[src/rtl/mux_pkg.sv]
`default_nettype none
// ============================================================================
//  Module      : mux_pkg
//  Description : Shared types and helpers for the N-to-1 registered mux and
//                its round-robin arbiter.
//                  mux_mode_e : fixed-select / round-robin selection mode
//                  ch_slice   : base bit of channel `ch` in a flattened bus
//  Revision    : 1.0 - initial release
// ============================================================================
package mux_pkg;

    typedef enum logic {
        MODE_FIXED = 1'b0,
        MODE_RR    = 1'b1
    } mux_mode_e;

    // Channel ch of a flattened bus occupies [ch_slice(ch,width) +: width].
    function automatic int unsigned ch_slice(input int unsigned ch,
                                             input int unsigned width);
        return ch * width;
    endfunction

endpackage
`default_nettype wire

[src/rtl/rr_arbiter.sv]
`default_nettype none
// ============================================================================
//  Module      : rr_arbiter
//  Description : Combinational round-robin arbiter, mask-based double
//                priority. Search starts at ptr+1 and wraps through ptr.
//  Ports       : req       [N_CH]  request vector
//                ptr       [SEL_W] index of the last granted channel
//                en                grant enable (grant forced to 0 when low)
//                grant     [N_CH]  one-hot grant (zero if none / !en)
//                grant_idx [SEL_W] index of the winning request
//                grant_vld         a grant is issued
//  Revision    : 1.0 - initial release
// ============================================================================
module rr_arbiter #(
    parameter int N_CH  = 4,
    parameter int SEL_W = $clog2(N_CH)
) (
    input  logic [N_CH-1:0]  req,
    input  logic [SEL_W-1:0] ptr,
    input  logic             en,
    output logic [N_CH-1:0]  grant,
    output logic [SEL_W-1:0] grant_idx,
    output logic             grant_vld
);

    logic [N_CH-1:0] w_mask;
    logic [N_CH-1:0] w_req_masked;
    logic [N_CH-1:0] w_pick_hi;
    logic [N_CH-1:0] w_pick_lo;
    logic [N_CH-1:0] w_grant_raw;

    // Mask keeps only the channels strictly above the last winner.
    genvar gi;
    generate
        for (gi = 0; gi < N_CH; gi++) begin : g_mask
            assign w_mask[gi] = (SEL_W'(gi) > ptr);
        end
    endgenerate

    assign w_req_masked = req & w_mask;

    // x & -x isolates the lowest set bit. The masked search wins when it
    // finds anything; otherwise the unmasked search provides the wrap-around.
    assign w_pick_hi   = w_req_masked & (-w_req_masked);
    assign w_pick_lo   = req & (-req);
    assign w_grant_raw = (|w_req_masked) ? w_pick_hi : w_pick_lo;

    assign grant     = en ? w_grant_raw : '0;
    assign grant_vld = en && (|req);

    always_comb begin
        grant_idx = '0;
        for (int i = 0; i < N_CH; i++) begin
            if (w_grant_raw[i]) begin
                grant_idx = SEL_W'(i);
            end
        end
    end

endmodule
`default_nettype wire

[src/rtl/mux_nx1_arb.sv]
`default_nettype none
// ============================================================================
//  Module      : mux_nx1_arb
//  Description : Parametrised N-to-1 registered multiplexer with per-channel
//                valid/ready and one output register stage. Channel choice is
//                either fixed (sel) or round-robin over valid channels.
//  Ports       : clk, rst           clock, synchronous active-high reset
//                mode               0 = fixed select, 1 = round-robin
//                sel       [SEL_W]  channel used in fixed mode
//                in_data   [N*W]    flattened channel data
//                in_valid  [N]      per-channel valid
//                in_ready  [N]      per-channel ready (one-hot or zero)
//                out_data  [W]      registered selected data
//                out_ch    [SEL_W]  registered source channel index
//                out_valid          output register holds data
//                out_ready          downstream accepts out_data
//  Revision    : 1.0 - initial release
// ============================================================================
module mux_nx1_arb
    import mux_pkg::*;
#(
    parameter int N_CH  = 4,
    parameter int WIDTH = 8,
    parameter int SEL_W = $clog2(N_CH)
) (
    input  logic                  clk,
    input  logic                  rst,
    input  logic                  mode,
    input  logic [SEL_W-1:0]      sel,
    input  logic [N_CH*WIDTH-1:0] in_data,
    input  logic [N_CH-1:0]       in_valid,
    output logic [N_CH-1:0]       in_ready,
    output logic [WIDTH-1:0]      out_data,
    output logic [SEL_W-1:0]      out_ch,
    output logic                  out_valid,
    input  logic                  out_ready
);

    localparam logic [SEL_W-1:0] c_PTR_RST = SEL_W'(N_CH - 1);

    logic             r_out_valid;
    logic [WIDTH-1:0] r_out_data;
    logic [SEL_W-1:0] r_out_ch;
    logic [SEL_W-1:0] r_rr_ptr;

    mux_mode_e        w_mode;
    logic             w_load;
    logic             w_en;
    logic [N_CH-1:0]  w_sel_onehot;
    logic [N_CH-1:0]  w_fix_grant;
    logic             w_fix_vld;
    logic [N_CH-1:0]  w_arb_grant;
    logic [SEL_W-1:0] w_arb_idx;
    logic             w_arb_vld;
    logic             w_xfer;
    logic [SEL_W-1:0] w_xfer_idx;
    logic [WIDTH-1:0] w_xfer_data;

    assign w_mode = mux_mode_e'(mode);

    // Output register can take new data when empty or being drained now.
    assign w_load = !r_out_valid || out_ready;
    assign w_en   = w_load && !rst;

    // Decoding sel against real channel numbers only means an out-of-range
    // sel (non-power-of-two N_CH) simply never matches, giving no grant.
    genvar gi;
    generate
        for (gi = 0; gi < N_CH; gi++) begin : g_sel_dec
            assign w_sel_onehot[gi] = (sel == SEL_W'(gi));
        end
    endgenerate

    assign w_fix_grant = (w_en && (w_mode == MODE_FIXED)) ? (in_valid & w_sel_onehot) : '0;
    assign w_fix_vld   = |w_fix_grant;

    rr_arbiter #(
        .N_CH  (N_CH),
        .SEL_W (SEL_W)
    ) u_rr_arbiter (
        .req       (in_valid),
        .ptr       (r_rr_ptr),
        .en        (w_en && (w_mode == MODE_RR)),
        .grant     (w_arb_grant),
        .grant_idx (w_arb_idx),
        .grant_vld (w_arb_vld)
    );

    assign in_ready   = (w_mode == MODE_RR) ? w_arb_grant : w_fix_grant;
    assign w_xfer     = (w_mode == MODE_RR) ? w_arb_vld   : w_fix_vld;
    assign w_xfer_idx = (w_mode == MODE_RR) ? w_arb_idx   : sel;

    // AND-OR data mux keyed by the one-hot ready vector.
    always_comb begin
        w_xfer_data = '0;
        for (int i = 0; i < N_CH; i++) begin
            w_xfer_data = w_xfer_data
                        | (in_data[ch_slice(i, WIDTH) +: WIDTH] & {WIDTH{in_ready[i]}});
        end
    end

    always_ff @(posedge clk) begin
        if (rst) begin
            r_out_valid <= 1'b0;
            r_out_data  <= '0;
            r_out_ch    <= '0;
            r_rr_ptr    <= c_PTR_RST;
        end else if (w_xfer) begin
            r_out_valid <= 1'b1;
            r_out_data  <= w_xfer_data;
            r_out_ch    <= w_xfer_idx;
            if (w_mode == MODE_RR) begin
                r_rr_ptr <= w_xfer_idx;
            end
        end else if (out_ready) begin
            // Drained with nothing to replace it; data/ch keep stale values.
            r_out_valid <= 1'b0;
        end
    end

    assign out_valid = r_out_valid;
    assign out_data  = r_out_data;
    assign out_ch    = r_out_ch;

endmodule
`default_nettype wire

[config.mk]
export PLATFORM = asap7
export DESIGN_NAME = mux_nx1_arb
export DESIGN_NICKNAME = d
export VERILOG_FILES = /design/src/rtl/mux_pkg.sv /design/src/rtl/rr_arbiter.sv /design/src/rtl/mux_nx1_arb.sv
export SDC_FILE = /design/constraint.sdc
export NUM_CORES = 1
export LEC_CHECK = 0
export ABC_CLOCK_PERIOD_IN_PS = 313
export BUFFER_PORTS_ARGS = -buffer_cell BUFx2_ASAP7_75t_R
export CORE_UTILIZATION = 40
export CORNER = BC
export CTS_CLUSTER_DIAMETER = 15
export DETAILED_ROUTE_END_ITERATION = 12
export MAX_ROUTING_LAYER = M5
export PLACE_DENSITY_LB_ADDON = 0.15
export SKIP_LAST_GASP = 1
export SLEW_MARGIN = 20
export SYNTH_ARGS = -nofsm -noshare
export SYNTH_HDL_FRONTEND = slang
export SYNTH_HIERARCHICAL = 1
export SYNTH_MINIMUM_KEEP_SIZE = 0
export SYNTH_SLANG_ARGS = --single-unit
export TNS_END_PERCENT = 50
[constraint.sdc]
# times in ps, capacitances in fF
create_clock -name clk -period 313 [get_ports clk]
set_input_delay 93.9 -clock clk [delete_from_list [all_inputs] [get_ports clk]]
set_output_delay 93.9 -clock clk [all_outputs]
set_load 2 [all_outputs]
==> results of run 1 <==
synthesized netlist by cell type, drive strengths merged:
cell type  number  share of area (%)
AND2           20                8.7
AND3            5                2.2
AND4            2                1.0
AND5            1                1.5
AO21           11                4.9
AO22            8                5.2
AO221           8                5.8
AO32           18                 10
AOI21           5                2.9
AOI221         16                 16
BUF             9                4.4
DFFHQN         13                 19
INV            21                4.9
NAND2           6                2.6
NOR2            2               0.87
NOR3            1               0.80
OA211           1               0.58
OAI21           3                1.7
OAI22           1               0.73
OR2             5                2.6
OR3             4                1.7
OR5             2                1.2
sequential cells by signal, indices dropped and copies added (netlist names):
register	count
out_ch	2
out_data	8
out_valid	1
r_rr_ptr	2
per-stage QoR:
stage	utilization (%)	hold slack (ps)	cells
after floorplan	-	44.2	162
after global placement	54.9	46.2	273
after detailed placement	54.9	46.7	273
after CTS	55.5	46.9	277
after global routing	55.5	48.4	277
final	55.5	46.3	277
power by group:
part	total (mW)	internal [mW]	leakage, nW	switching [mW]
Clock	0.0369	0.0170	0.174	0.0199
Sequential	0.0727	0.0698	2.05	0.00290
Combinational	0.0825	0.0406	13.2	0.0419
Total	0.192	0.127	15.4	0.0647
final timing paths:
check	slack, ps	to	from
max	5	in_ready[2]	in_valid[1]
min	46	out_ch[0]$_SDFFE_PP0P_	out_ch[0]$_SDFFE_PP0P_
max reg2reg	57	out_data[4]$_SDFFE_PP0P_	r_rr_ptr[1]$_SDFFE_PP1P_
min reg2reg	46	out_ch[0]$_SDFFE_PP0P_	out_ch[0]$_SDFFE_PP0P_
cell families (layout without fill, tap and decap cells):
group	Yosys count	in the layout
buf+inv	30	95
simple gates	48	48
compound gates	71	71
flops	13	13
critical path, delay by kind of cell:
family	cells	cell delay (ps)
AO/OA/AOI/OAI	3	50
AND/OR/NAND/NOR	1	16
buffers and inverters	3	52
area by class of cell:
type	count	area, um2
inverters	21	0.977
fillers	265	21.1
flip-flops and latches	13	3.79
well taps	50	1.46
multi-input cells	119	14.4
repair buffers	70	5.37
clock buffers	4	0.292
layout by cell type (no fill, tap or decap):
| master | instances |
|---|---|
| OR2x2 | 4 |
| AND4x1 | 2 |
| AOI221x1 | 16 |
| OAI21x1 | 3 |
| BUFx6f | 1 |
| AO221x1 | 8 |
| INVx1 | 19 |
| INVx4 | 1 |
| BUFx2 | 60 |
| INVx2 | 1 |
| NOR3x1 | 1 |
| OR3x1 | 4 |
| OAI22x1 | 1 |
| AO32x1 | 18 |
| AND2x2 | 20 |
| OR5x1 | 2 |
| DFFHQNx1 | 13 |
| NOR2x1 | 2 |
| AND3x1 | 5 |
| OA211x2 | 1 |
| NAND2x1 | 6 |
| AOI21x1 | 5 |
| AO21x2 | 1 |
| BUFx3 | 13 |
| AO22x1 | 8 |
| AND5x2 | 1 |
| AO21x1 | 10 |
| OR2x6 | 1 |
layer usage:
| metal | vias up | wire (um) | GRT usage [%] |
|---|---|---|---|
| M7 | - | 0 | - |
| M6 | 0 | 0 | - |
| M5 | 0 | 31 | 3.46 |
| M4 | 35 | 43 | 1.76 |
| M3 | 141 | 246 | 16.2 |
| M2 | 1039 | 214 | 18.4 |
| M1 | 773 | - | - |
==> run_results.csv, run 1 <==
group,metric,value,unit
run_status,status,"completed",
route,drtIter0Drc,62,
synthesis,synth_cell_types,27,
critical_path,start_kind,"input pin",
floorplanning,initial_core_util,42.3,%
grt,overflow,0,
floorplanning,io_pins,57,
power,p_leak,15.4,nW
timing,final_max_slew_viol_count,0,
timing,clock.fmax,3.25,GHz
clock_tree,cts_tree,"done",
layout,area_delta_synth_final,31.1,%
route,routed_wl,535,um
place,numPortBuffers,56,
critical_path,crit_path_cell_trace,"BUFx2 -> BUFx6f -> OAI21x1 -> OA211x2 -> AND2x2 -> AO21x1 -> BUFx2",
synthesis,avgSynthCellArea,0.124,um2
synthesis,synth_xor_xnor_area_share,0,%
flow_run,maxCapViolCount,0,
timing,fin_crit_sh,98.2,%
power,pwr_density_cell,7310,nW/um2
min_path,holdPathStages,2,
synthesis,synth.net_count,204,
layout,diodes,0,
synthesis,synth_seq_cells,13,
clock_tree,clock-sinks,13,
grt,grt_pass1_wl,861,um
timing,rsz0062_at_grt,"false",
timing,slew_headroom,82.7,%
layout,fin_area,26.3,um2
floorplanning,dieArea,82.4,um2
floorplanning,die_w,9.08,um
grt,grt.total_usage,10.7,%
place,place.gp.congestion,0.558,
route,drt_pass1_iterations,4,
critical_path,path_class,"input pin to primary output",
route,vias,1988,
timing,hold_viol,0,
synthesis,synth-compound-area-share,48.7,%
grt,grt_max_degree,15,
clock_tree,cts_setup_buffers,0,
timing,setup_violations,0,
timing,timing.final.crit_period,308,ps
critical_path,reg2regPathDepth,11,
clock_tree,cts.htree.levels,1,
critical_path,cp.required,219,ps
floorplanning,fp-row-count,25,
clock_tree,clock_latency,30,ps
clock_tree,cts_hold_buf,0,
synthesis,synth_comb_area_leader,"compound AO/OA/AOI/OAI gates",
floorplanning,fp.dieH,9.08,um
place,dp_hpwl,431,um
synthesis,syn_inst,162,
critical_path,cp.arrival,214,ps
synthesis,synth_area,20.0,um2
clock_tree,clockBufferDepth,2,
critical_path,cpPeakStageDelay,29,ps
clock_tree,ctsResizeCount,0,
synthesis,yosysWarnings,33,
critical_path,slowest_stage,"OA211x2",
layout,num-nets-final,270,
place,dp_slack,6.59,ps
timing,worstMarginPinSlew,55.5,ps
route,route.detailed.drc,0,
power,vdd_ir_drop_max,1.22,mV
grt,grt_pass1_vias,1993,
critical_path,crit_path_frequent_cell,"BUFx2",
critical_path,crit_path_max_fanout,12,
synthesis,synthAdderAreaFrac,0,%
clock_tree,root_buffer,"BUFx2",
min_path,worstHoldPathType,"flip-flop to flip-flop",
synthesis,synthSimpleGateAreaFrac,23.2,%
place,placed_cell_area,26.0,um2
route,routedWlPerCell,1.93,um
route,vias_per_cell,7.18,
critical_path,worstSetupEndpointType,"primary output",
power,finalPower,192,uW
clock_tree,cts_buffers,3,
timing,fin_setup_tns,0,ps
synthesis,synth-seq-area-share,18.9,%
route,ant_nets,0,
timing,clock_skew,1.26,ps
timing,setup_ws,5.49,ps
clock_tree,clk_pin_slew,16,ps
layout,drive_above_1_share,45.8,%
floorplanning,core_area,47.4,um2
(Power assumes the default switching activity.)
==> run 2: changes to the inputs <==
--- a/config.mk
+++ b/config.mk
@@ -7,12 +7,14 @@
 export LEC_CHECK = 0
 export ABC_CLOCK_PERIOD_IN_PS = 313
 export BUFFER_PORTS_ARGS = -buffer_cell BUFx2_ASAP7_75t_R
+export CORE_ASPECT_RATIO = 1.25
 export CORE_UTILIZATION = 40
 export CORNER = BC
 export CTS_CLUSTER_DIAMETER = 15
 export DETAILED_ROUTE_END_ITERATION = 12
 export MAX_ROUTING_LAYER = M5
 export PLACE_DENSITY_LB_ADDON = 0.15
+export SETUP_SLACK_MARGIN = 10.0
 export SKIP_LAST_GASP = 1
 export SLEW_MARGIN = 20
 export SYNTH_ARGS = -nofsm -noshare
==> run_results.csv, run 2 (same netlist as run 1, synthesis figures left out) <==
group,metric,value,unit
clock_tree,clock_latency,31,ps
min_path,min_from,"out_ch[1]$_SDFFE_PP0P_",
floorplanning,fp.dieH,9.92,um
timing,hold_viol,0,
critical_path,reg2regPathDepth,11,
route,ant_nets,0,
grt,grt_max_degree,21,
critical_path,start_kind,"input pin",
place,numPortBuffers,56,
critical_path,critPathLaunch,"in_valid[2]",
clock_tree,cts_tree,"done",
clock_tree,cts_buffers,3,
floorplanning,die_w,8.33,um
place,place.gp.congestion,0.585,
clock_tree,clockBufferDepth,2,
route,route.detailed.drc,0,
timing,slew_headroom,83.0,%
timing,worstMarginPinSlew,54.3,ps
place,dp_hpwl,441,um
power,p_leak,15.5,nW
timing,clock.fmax,3.31,GHz
critical_path,worstSetupEndpointType,"primary output",
critical_path,crit_path_max_fanout,5,
layout,drive_above_1_share,46.5,%
floorplanning,core_area,49.0,um2
layout,largest_reg_flops,8,
floorplanning,initial_core_util,40.9,%
timing,clock_skew,2.15,ps
clock_tree,cts.htree.levels,1,
layout,diodes,0,
clock_tree,clk_pin_slew,18,ps
min_path,worstHoldPathType,"flip-flop to flip-flop",
clock_tree,cts_hold_buf,0,
timing,hold_slack,47.2,ps
layout,num-nets-final,269,
critical_path,worst_r2r_startpoint,"r_rr_ptr[1]$_SDFFE_PP1P_",
power,vdd_ir_drop_max,1.34,mV
flow_run,maxCapViolCount,0,
timing,final_max_slew_viol_count,0,
route,drtIter0Drc,68,
run_status,status,"completed",
timing,setup_violations,0,
grt,grt_pass1_vias,1921,
timing,fin_crit_sh,96.5,%
route,drt_pass1_iterations,4,
route,routed_wl,537,um
grt,grt.total_usage,10.6,%
floorplanning,fp-row-count,29,
critical_path,path_class,"input pin to primary output",
clock_tree,clock-sinks,13,
floorplanning,dieArea,82.6,um2
route,vias_per_cell,6.82,
critical_path,cp.required,219,ps
timing,fin_setup_tns,0,ps
layout,final_common_cell,"BUFx2",
route,routedWlPerCell,1.89,um
floorplanning,io_pins,57,
grt,overflow,0,
route,vias,1938,
critical_path,cp.arrival,208,ps
power,pwr_density_cell,7280,nW/um2
layout,layout_common_cells,"57 x BUFx2, 20 x AND2x2, 18 x INVx1, 18 x AO32x1, 16 x AOI221x1",
layout,area_delta_synth_final,32.2,%
timing,rsz0062_at_grt,"true",
min_path,holdPathStages,2,
timing,timing.final.crit_period,302,ps
grt,grt_pass1_wl,860,um
clock_tree,root_buffer,"BUFx2",
run 2: power by group:
group          switching, mW  total, mW  internal [mW]
Clock                 0.0207     0.0377         0.0170
Combinational         0.0419     0.0827         0.0407
Sequential           0.00276     0.0725         0.0697
Total                 0.0654      0.193          0.127
run 2: worst paths after layout:
kind | slack [ps] | endpoint
setup / recovery | 11 | in_ready[3]
hold / removal | 47 | out_ch[1]$_SDFFE_PP0P_
setup reg to reg | 61 | out_data[3]$_SDFFE_PP0P_
hold reg to reg | 47 | out_ch[1]$_SDFFE_PP0P_
run 2: layout make-up:
cell class	instances	area (um2)
multi-input combinational	119	14.4
fill	294	22.5
tap	58	1.69
inverter	21	0.991
timing repair buffer	69	5.32
sequential	13	3.79
clock buffer	4	0.292
run 2: layer usage:
layer  vias up  global-route usage (%)  wire, um
M1         771                       -         -
M2         985                    16.3       185
M3         149                    17.5       271
M4          33                    1.89        50
M5           0                    3.62        30
M6           0                       -         0
M7           -                       -         0
run 2: through the flow:
| step | cells | power (mW) | util, % | cell area (um2) | setup WS (ps) |
|---|---|---|---|---|---|
| 6_report | 284 | 0.193 | 54.0 | 26.5 | 11.1 |
| 5_1_grt | 284 | 0.199 | 54.0 | 26.5 | 8.34 |
| 3_5_place_dp | 279 | 0.156 | 53.0 | 26.0 | 5.46 |
| 3_3_place_gp | 279 | 0.155 | 53.0 | 26.0 | 7.12 |
| 4_1_cts | 284 | 0.193 | 53.9 | 26.4 | 10.1 |
| 2_1_floorplan | 162 | 0.129 | - | 20.0 | 12.2 |
run 2: repair_timing:
| action | in CTS | in global routing |
|---|---|---|
| endpoints found under the setup margin | 3 | 4 |
| gates cloned | 0 | 0 |
| resized for setup | 3 | 4 |
| setup buffers | 1 | 0 |
| pin swaps | 1 | 2 |
run 2: worst max-delay path, stage by stage:
cell    delay (ps)
BUFx2           16
INVx2            6
AND2x2          14
AO32x1          24
AND2x2          16
AO32x1          21
BUFx2           16
==> run 3: changes to the inputs <==
--- a/config.mk
+++ b/config.mk
@@ -6,7 +6,7 @@
 export NUM_CORES = 1
 export LEC_CHECK = 0
 export ABC_CLOCK_PERIOD_IN_PS = 313
-export BUFFER_PORTS_ARGS = -buffer_cell BUFx2_ASAP7_75t_R
+export BUFFER_PORTS_ARGS = -buffer_cell BUFx4_ASAP7_75t_R
 export CORE_ASPECT_RATIO = 1.25
 export CORE_UTILIZATION = 40
 export CORNER = BC
==> run_results.csv, run 3 (same netlist as run 1, synthesis figures left out) <==
group,metric,value,unit
floorplanning,dieArea,82.6,um2
layout,drive_above_1_share,47.8,%
power,p_leak,17.8,nW
timing,final_max_slew_viol_count,0,
layout,area_delta_synth_final,43.1,%
floorplanning,fp.dieH,9.92,um
power,pwr_density_cell,7150,nW/um2
place,placed_cells,281,
grt,grt_use_m2,16.0,%
layout,largest_reg_flops,8,
grt,busiest_layer,"M3",
layout,diodes,0,
layout,finalNonFillerCells,288,
clock_tree,root_buffer,"BUFx2",
place,numPortBuffers,56,
route,ant_nets,0,
place,dp_hpwl,441,um
power,vdd_ir_drop_max,1.28,mV
clock_tree,clock-sinks,13,
layout,final_common_cell,"BUFx4",
route,route.detailed.drc,0,
layout,layout_common_cells,"50 x BUFx4, 20 x AND2x2, 18 x AO32x1",
route,vias,1971,
clock_tree,clockBufferDepth,2,
route,routed_wl,534,um
flow_run,maxCapViolCount,0,
floorplanning,io_pins,57,
critical_path,worstSetupEndpointType,"primary output",
critical_path,r2r_slack,60,ps
grt,grt_pass1_wl,893,um
place,place.gp.congestion,0.608,
clock_tree,cts.htree.levels,1,
place,placed_cell_area,27.8,um2
grt,grt_max_degree,14,
timing,clock_skew,2.81,ps
timing,setup_violations,0,
route,drtIter0Drc,61,
timing,slew_headroom,83.0,%
timing,clock.fmax,3.33,GHz
layout,num-nets-final,273,
clock_tree,clock_latency,31,ps
clock_tree,cts_buffers,3,
floorplanning,die_w,8.33,um
route,routedWlPerCell,1.85,um
timing,hold_viol,0,
floorplanning,core_area,49.0,um2
timing,worstMarginPinSlew,54.3,ps
route,vias_per_cell,6.84,
layout,fin_area,28.7,um2
timing,timing.final.crit_period,300,ps
critical_path,crit_path_max_fanout,5,
critical_path,cp.required,219,ps
grt,grt.total_usage,10.7,%
grt,grt_pass1_vias,2000,
min_path,worstHoldPathType,"flip-flop to flip-flop",
critical_path,path_class,"input pin to primary output",
critical_path,cp.arrival,206,ps
timing,fin_crit_sh,95.9,%
layout,n_fill_cell,287,
route,drt_pass1_iterations,4,
clock_tree,cts_tree,"done",
run_status,status,"completed",
grt,use_m3,18.3,%
floorplanning,initial_core_util,40.9,%
floorplanning,fp-row-count,29,
clock_tree,clk_pin_slew,19,ps
grt,overflow,0,
timing,rsz0062_at_grt,"false",
grt,grtUsagem4,1.38,%
critical_path,start_kind,"input pin",
[run 3: area by class of cell]
type,instances,area [um2],share of cell area (%)
tap,58,1.69,5.89
multi-input combinational,119,14.5,50.6
inverter,21,1.02,3.56
sequential,13,3.79,13.2
timing repair buffer,73,7.38,25.7
clock buffer,4,0.292,1.02
[run 3: power by group]
| group | leakage [nW] | switching (mW) | internal, mW | total [mW] |
|---|---|---|---|---|
| Combinational | 15.6 | 0.0423 | 0.0522 | 0.0945 |
| Sequential | 2.05 | 0.00285 | 0.0697 | 0.0726 |
| Clock | 0.174 | 0.0210 | 0.0170 | 0.0380 |
[run 3: worst paths after layout]
kind,startpoint,end,cells past startpoint
max,out_ready,in_ready[0],6
min,out_ch[1]$_SDFFE_PP0P_,out_ch[1]$_SDFFE_PP0P_,2
max reg2reg,r_rr_ptr[1]$_SDFFE_PP1P_,out_data[5]$_SDFFE_PP0P_,12
min reg2reg,out_ch[1]$_SDFFE_PP0P_,out_ch[1]$_SDFFE_PP0P_,2
[run 3: critical path: stages]
cell and delay (ps):
BUFx4 15, OR2x6 17, AND3x4 21, AND4x1 24, AO21x1 15, BUFx4 18
[run 3: repair_timing]
action | in CTS | in global routing
setup buffers | 3 | 0
hold buffers | 0 | 0
endpoints found under the setup margin | 4 | 4
gates resized for setup | 8 | 6
pin swaps | 7 | 8
[run 3: routing by layer]
| metal | part of all wire [%] | up-vias | routed length, um |
|---|---|---|---|
| M3 | 52 | 143 | 276 |
| M6 | 0 | 0 | 0 |
| M2 | 34 | 1013 | 182 |
| M5 | 5.8 | 0 | 31 |
| M7 | 0 | - | 0 |
| M4 | 8.2 | 36 | 44 |
| M1 | - | 779 | - |
[run 3: per-stage QoR]
stage                     utilization [%]  total power [mW]  hold slack, ps  worst slack, ps  setup TNS [ps]
after floorplan                         -             0.129            44.2             12.2               0
after CTS                            58.3             0.205            47.7             8.24               0
final                                58.5             0.205            47.1             12.7               0
after detailed placement             56.7             0.167            47.2          -0.0902         -0.0902
after global routing                 58.5             0.212            50.7             10.2               0
after global placement               56.7             0.166            46.2             2.81               0
